===== src/rtl/csel_pkg.sv =====
// Shared types for the pipelined carry-select adder: operation encoding and
// the elaboration-time parameter legality check.
package csel_pkg;

   typedef enum logic {
      OP_ADD = 1'b0,
      OP_SUB = 1'b1
   } op_t;

   function automatic bit params_legal(int width, int block, int blocks_per_stage);
      if (width <= 0 || block <= 0 || blocks_per_stage <= 0) return 1'b0;
      if ((width % block) != 0) return 1'b0;
      return ((width / block) % blocks_per_stage) == 0;
   endfunction

endpackage


===== src/rtl/csel_block.sv =====
// One carry-select block: both carry-0 and carry-1 sums are formed up front,
// the real carry-in only drives the final 2:1 select.
module csel_block #(
   parameter int BLOCK = 8
) (
   input  logic [BLOCK-1:0] a,
   input  logic [BLOCK-1:0] b,
   input  logic             cin,
   output logic [BLOCK-1:0] sum,
   output logic             cout
);

   logic [BLOCK:0] sum0;
   logic [BLOCK:0] sum1;

   assign sum0 = {1'b0, a} + {1'b0, b};
   assign sum1 = {1'b0, a} + {1'b0, b} + {{BLOCK{1'b0}}, 1'b1};
   assign {cout, sum} = cin ? sum1 : sum0;

endmodule


===== src/rtl/pipelined_csel_adder.sv =====
// Pipelined carry-select adder/subtractor with valid/ready flow control; each
// stage resolves BLOCKS_PER_STAGE blocks and forwards the still-unused operand bits.
module pipelined_csel_adder
   import csel_pkg::*;
#(
   parameter int WIDTH            = 32,
   parameter int BLOCK            = 8,
   parameter int BLOCKS_PER_STAGE = 2
) (
   input  logic             clk,
   input  logic             rst_n,
   input  logic             in_valid,
   output logic             in_ready,
   input  logic [WIDTH-1:0] a,
   input  logic [WIDTH-1:0] b,
   input  logic             cin,
   input  logic             op,
   output logic             out_valid,
   input  logic             out_ready,
   output logic [WIDTH-1:0] sum,
   output logic             cout,
   output logic             ovf
);

   if (!params_legal(WIDTH, BLOCK, BLOCKS_PER_STAGE)) begin : g_bad_params
      $fatal(1, "pipelined_csel_adder: illegal WIDTH/BLOCK/BLOCKS_PER_STAGE combination");
   end

   localparam int NUM_BLOCKS = WIDTH / BLOCK;
   localparam int STAGES     = NUM_BLOCKS / BLOCKS_PER_STAGE;
   localparam int SW         = BLOCK * BLOCKS_PER_STAGE;

   logic             advance;
   logic [WIDTH-1:0] b_eff;
   logic             c0;

   // Whole pipeline moves together; only a held result can stall it.
   assign advance  = !(out_valid && !out_ready);
   assign in_ready = advance;
   assign b_eff    = (op_t'(op) == OP_SUB) ? ~b : b;
   assign c0       = (op_t'(op) == OP_SUB) ? 1'b1 : cin;

   for (genvar k = 0; k < STAGES; k++) begin : g_stage
      localparam int IN_W  = WIDTH - k * SW;
      localparam int RES_W = (k + 1) * SW;

      logic             vin;
      logic [IN_W-1:0]  ain;
      logic [IN_W-1:0]  bin;
      logic             c_in;
      logic [SW-1:0]    res;
      logic [RES_W-1:0] nxt_sum;
      logic             c_nxt;
      logic             v;
      logic             c;
      logic [RES_W-1:0] s;

      if (k == 0) begin : g_src
         assign vin     = in_valid;
         assign ain     = a;
         assign bin     = b_eff;
         assign c_in    = c0;
         assign nxt_sum = res;
      end else begin : g_src
         assign vin     = g_stage[k-1].v;
         assign ain     = g_stage[k-1].g_fwd.a_q;
         assign bin     = g_stage[k-1].g_fwd.b_q;
         assign c_in    = g_stage[k-1].c;
         assign nxt_sum = {res, g_stage[k-1].s};
      end

      for (genvar i = 0; i < BLOCKS_PER_STAGE; i++) begin : g_blk
         logic             blk_cin;
         logic             blk_cout;
         logic [BLOCK-1:0] blk_sum;

         if (i == 0) begin : g_cin
            assign blk_cin = c_in;
         end else begin : g_cin
            assign blk_cin = g_blk[i-1].blk_cout;
         end

         csel_block #(.BLOCK(BLOCK)) u_blk (
            .a    (ain[i*BLOCK +: BLOCK]),
            .b    (bin[i*BLOCK +: BLOCK]),
            .cin  (blk_cin),
            .sum  (blk_sum),
            .cout (blk_cout)
         );

         assign res[i*BLOCK +: BLOCK] = blk_sum;
      end

      assign c_nxt = g_blk[BLOCKS_PER_STAGE-1].blk_cout;

      // NOTE: sequential state uses non-blocking assignments so every stage samples the pre-edge values of its neighbours.
      always_ff @(posedge clk) begin
         if (!rst_n) v <= 1'b0;
         else if (advance) v <= vin;
      end

      if (k == STAGES - 1) begin : g_out
         logic ovf_q;

         always_ff @(posedge clk) begin
            if (!rst_n) begin
               s     <= '0;
               c     <= 1'b0;
               ovf_q <= 1'b0;
            end else if (advance && vin) begin
               s     <= nxt_sum;
               c     <= c_nxt;
               ovf_q <= (ain[IN_W-1] == bin[IN_W-1]) && (res[SW-1] != ain[IN_W-1]);
            end
         end
      end else begin : g_fwd
         logic [IN_W-SW-1:0] a_q;
         logic [IN_W-SW-1:0] b_q;

         // NOTE: inner datapath registers carry no reset; their valid bit alone decides whether they mean anything.
         always_ff @(posedge clk) begin
            if (advance && vin) begin
               s   <= nxt_sum;
               c   <= c_nxt;
               a_q <= ain[IN_W-1:SW];
               b_q <= bin[IN_W-1:SW];
            end
         end
      end
   end

   assign out_valid = g_stage[STAGES-1].v;
   assign sum       = g_stage[STAGES-1].s;
   assign cout      = g_stage[STAGES-1].c;
   assign ovf       = g_stage[STAGES-1].g_out.ovf_q;

endmodule


===== config.mk =====
export PLATFORM = asap7
export DESIGN_NAME = pipelined_csel_adder
export DESIGN_NICKNAME = d
export VERILOG_FILES = /design/src/rtl/csel_pkg.sv /design/src/rtl/csel_block.sv /design/src/rtl/pipelined_csel_adder.sv
export SDC_FILE = /design/constraint.sdc
export NUM_CORES = 1
export LEC_CHECK = 0
export BUFFER_PORTS_ARGS = -buffer_cell BUFx2_ASAP7_75t_R
export CORE_UTILIZATION = 50
export CORNER = BC
export CTS_BUF_LIST = BUFx2_ASAP7_75t_R
export DETAILED_ROUTE_END_ITERATION = 12
export GPL_TIMING_DRIVEN = 0
export PLACE_DENSITY = 0.72
export SYNTH_ARGS = -nofsm -noshare
export SYNTH_HDL_FRONTEND = slang
export SYNTH_SLANG_ARGS = --single-unit

===== constraint.sdc =====
# times in ps, capacitances in fF
create_clock -name clk -period 650 [get_ports clk]
set_clock_uncertainty 15 [all_clocks]
set_input_delay 195 -clock clk [delete_from_list [all_inputs] [get_ports clk]]
set_output_delay 195 -clock clk [all_outputs]
set_load 5 [all_outputs]

==> results.json <==
{
  "status": "complete, no violations",
  "sequential_cell_area_um2": 24.8,
  "min_delay_worst_endpoint": "g_stage[0].s[10]$_DFFE_PP_",
  "wl_m2_um": 628,
  "final_max_slew_viol_count": 0,
  "relSlewSlack": 0.748,
  "finalHoldViolCount": 0,
  "final_core_utilization": 0.574,
  "routabilityCongestion": 0.571,
  "m4_wl_um": 135,
  "synth.top_cells.by_count": "85 x DFFHQNx1_ASAP7_75t_R, 75 x INVx1_ASAP7_75t_R, 63 x AO21x1_ASAP7_75t_R",
  "cts_post_setup_buffers_inserted": 0,
  "post_synth_instance_area_um2": 89.6,
  "synthesized_flop_and_latch_total": 85,
  "rr_endpoint": "sum[30]$_SDFFE_PN0P_",
  "worst-r2r-cell-count": 10,
  "startpoint_type": "input port",
  "synthMostInstantiatedCell": "DFFHQNx1_ASAP7_75t_R",
  "synth_comb_area_leader": "compound AO/OA/AOI/OAI gates",
  "route.detailed.vias_per_inst": 6.97,
  "critical_path.startpoint": "out_ready",
  "simple_gate_fraction_of_synth_area": 0.191,
  "timing.max_cap.violations": 0,
  "asyncSetResetFlopFracSynth": 0,
  "vias": 6350,
  "total_nets_after_synthesis": 772,
  "grt_first_pass_wirelength_mm": 2.75,
  "dr_pass1_iterations": 4,
  "worstHoldPathCells": 1,
  "core_area_um2": 176,
  "critPathMaxFanout": 10,
  "timing.setup.critical_path_class": "in2out",
  "fill_cells": 922,
  "netlist_top_cells_area": "DFFHQNx1_ASAP7_75t_R 28%, XNOR2x2_ASAP7_75t_R 9.0%, XOR2x2_ASAP7_75t_R 7.2%",
  "cts_num_sinks": 85,
  "sequentialPowerShare": 0.380,
  "placement.setup.worst_slack_ps": 86.7,
  "cts-root-to-sink-buffers": 2,
  "endpoint_kind": "output pin",
  "groute.usage.overall": 0.0900,
  "netlist.area_leader.share": 0.277,
  "num_antenna_cells": 0,
  "max_slew.worst_pin.slew_ps": 80.5,
  "minimum_clock_period_after_layout_ps": 532,
  "yosys_warnings": 1,
  "layout_cell_share_with_drive_strength_beyond_1": 0.481,
  "fin_crit_sh": 0.818,
  "worstSkewPairLatency_ps": 50,
  "route.detailed.drc": 0,
  "m3WireLength_um": 888,
  "die_y_um": 15.4,
  "power.net_switching_mw": 0.249,
  "route.final.wire_length_mm": 1.72,
  "synth_top_cell_by_area": "DFFHQNx1_ASAP7_75t_R",
  "holdCritPathClass": "reg2reg",
  "htreeDepth": 3,
  "dp_hpwl_mm": 1.39,
  "share_clk_of_total_power": 0.146,
  "totalNegativeSetupSlack_ps": 0,
  "cell_internal_pwr_mw": 0.446,
  "fmax_mhz": 1880,
  "routedWlPerCell_um": 1.89,
  "drt.antenna.violating_nets": 0,
  "synth_xor_area_frac": 0.167,
  "cp_data_arrival_time_ps": 322,
  "setup_repair_after_global_routing_missed_its_margin": "false",
  "die-area_um2": 237,
  "cts_root_buffer": "BUFx2_ASAP7_75t_R",
  "finish.net_count": 885,
  "num_io_pins": 106,
  "grt_max_degree": 16,
  "fp-row-count": 49,
  "power.static_leakage_nw": 65.2,
  "combinationalPowerShare": 0.475,
  "final.setup.worst_slack_ps": 118,
  "multi_input_comb_area_um2": 58.9,
  "required_ps": 440,
  "p_per_area_nw_per_um2": 6870,
  "initial_utilization": 0.507,
  "cts_resized": 0,
  "cts_hold_repair.buffers": 0,
  "regToRegStartpoint": "g_stage[0].g_fwd.a_q[2]$_DFFE_PP_",
  "ys_dominant_reg_cell": "DFFHQNx1_ASAP7_75t_R",
  "synth_compound_area_frac": 0.265,
  "tritoncts_buffer_count": 9,
  "worst-r2r-setup-slack_ps": 315,
  "holdCritStartpoint": "g_stage[0].s[10]$_DFFE_PP_",
  "areaGrowthSynthToFinish_pct": 13.1,
  "fp.dieW_um": 15.4,
  "globalRouteOverflowTotal": 0,
  "finalSetupViolCount": 0,
  "swShare": 0.359,
  "irDropWorstVdd_mv": 1.85,
  "synth_fa_ha_area_frac": 0.0350,
  "synthesis.area_per_instance_um2": 0.129,
  "detail_route.iter0.violations": 161,
  "synth_sequential_area_ratio": 0.277,
  "clock_pin_slew_of_the_registers_on_the_worst_case_setup_and_hold_paths_ps": 32,
  "port_buffers": 102,
  "ys_types": 38,
  "netlist_instances": 695,
  "tritoncts_clock_tree": "done",
  "via_count_of_the_first_global_routing_pass": 6127
}
[cell families (layout without fill, tap and decap cells)]
kind of cell | count (synthesis) | count (layout)
DFF | 85 | 85
xor gates and xnor gates | 93 | 93
adders and majority gates | 20 | 20
buffers and inverters | 107 | 225
AOI/OAI and AO/OA | 205 | 205
and+or+nand+nor | 185 | 185
[cells in the final DEF (no fill, tap or decap), drive strengths merged]
cell type    n
AND2        28
AND3        22
AND4         4
AND5         3
AO21        63
AO211        3
AO22         3
AO221       11
AO31         2
AO32         2
AOI21        7
AOI211       7
AOI22        1
AOI221       3
BUF        143
CKINVDC      1
DFFHQN      85
FA           7
INV         81
MAJ         13
NAND2       58
NAND3        2
NOR2        32
NOR3         6
OA21        41
OA211       45
OA22         5
OA222        1
OA31         3
OAI21        4
OAI22        4
OR2          9
OR3         17
OR4          4
XNOR2       50
XOR2        43
[per-stage QoR]
| stage | cells | power, mW | cell area, µm² | hold WS [ps] |
|---|---|---|---|---|
| final | 911 | 0.695 | 101 | 22.9 |
| after global routing | 911 | 0.717 | 101 | 23.9 |
| after CTS | 911 | 0.696 | 101 | 23.0 |
| after detailed placement | 895 | 0.602 | 99.8 | 21.8 |
| after global placement | 895 | 0.597 | 99.8 | 21.8 |
| after floorplan | 695 | 0.557 | 89.6 | 20.8 |
[flip-flops by register name, summed over array words and instances, names as in the netlist]
name / flops
g_stage.g_fwd.b_q: 16
ovf: 1
g_stage.g_fwd.a_q: 16
g_stage.c: 1
sum: 32
cout: 1
g_stage.s: 16
g_stage.v: 1
out_valid: 1
[worst max path at each step]
| stage | to | slack, ps | cells past startpoint |
|---|---|---|---|
| finish | in_ready | 118 | 5 |
| global route | in_ready | 114 | 5 |
| CTS | in_ready | 122 | 5 |
| detailed placement | g_stage[0].c$_DFFE_PP_ | 87 | 14 |
| global placement | g_stage[0].c$_DFFE_PP_ | 88 | 14 |
| floorplan | g_stage[0].c$_DFFE_PP_ | 116 | 14 |
[area by class of cell]
cell class              count  share of cell area
clock inverters             7             0.00792
multi-input cells         503               0.582
well taps                  98              0.0282
clock buffers               9             0.00648
plain buffers              32              0.0252
flip-flops and latches     85               0.245
repair buffers            102              0.0734
inverters                  75              0.0324
[critical path, cell delays in order]
cell	delay [ps]
BUFx2_ASAP7_75t_R	11
NOR2x1_ASAP7_75t_R	23
INVx1_ASAP7_75t_R	32
BUFx2_ASAP7_75t_R	32
BUFx2_ASAP7_75t_R	24
[routing by layer]
| metal | global-route usage | part of all wire |
|---|---|---|
| M2 | 0.191 | 0.37 |
| M3 | 0.196 | 0.52 |
| M4 | 0.0225 | 0.079 |
| M5 | 0.0248 | 0.038 |
| M6 | 0 | 0 |
| M7 | 0 | 0 |
[power groups by stage]
stage,clock network (mW),registers [mW],logic [mW]
floorplan,0,0.269,0.288
global placement,0,0.271,0.326
detailed placement,0,0.271,0.330
CTS,0.102,0.264,0.331
global route,0.108,0.266,0.343
finish,0.101,0.264,0.330
Note: power is estimated with default switching activity, not from simulation.
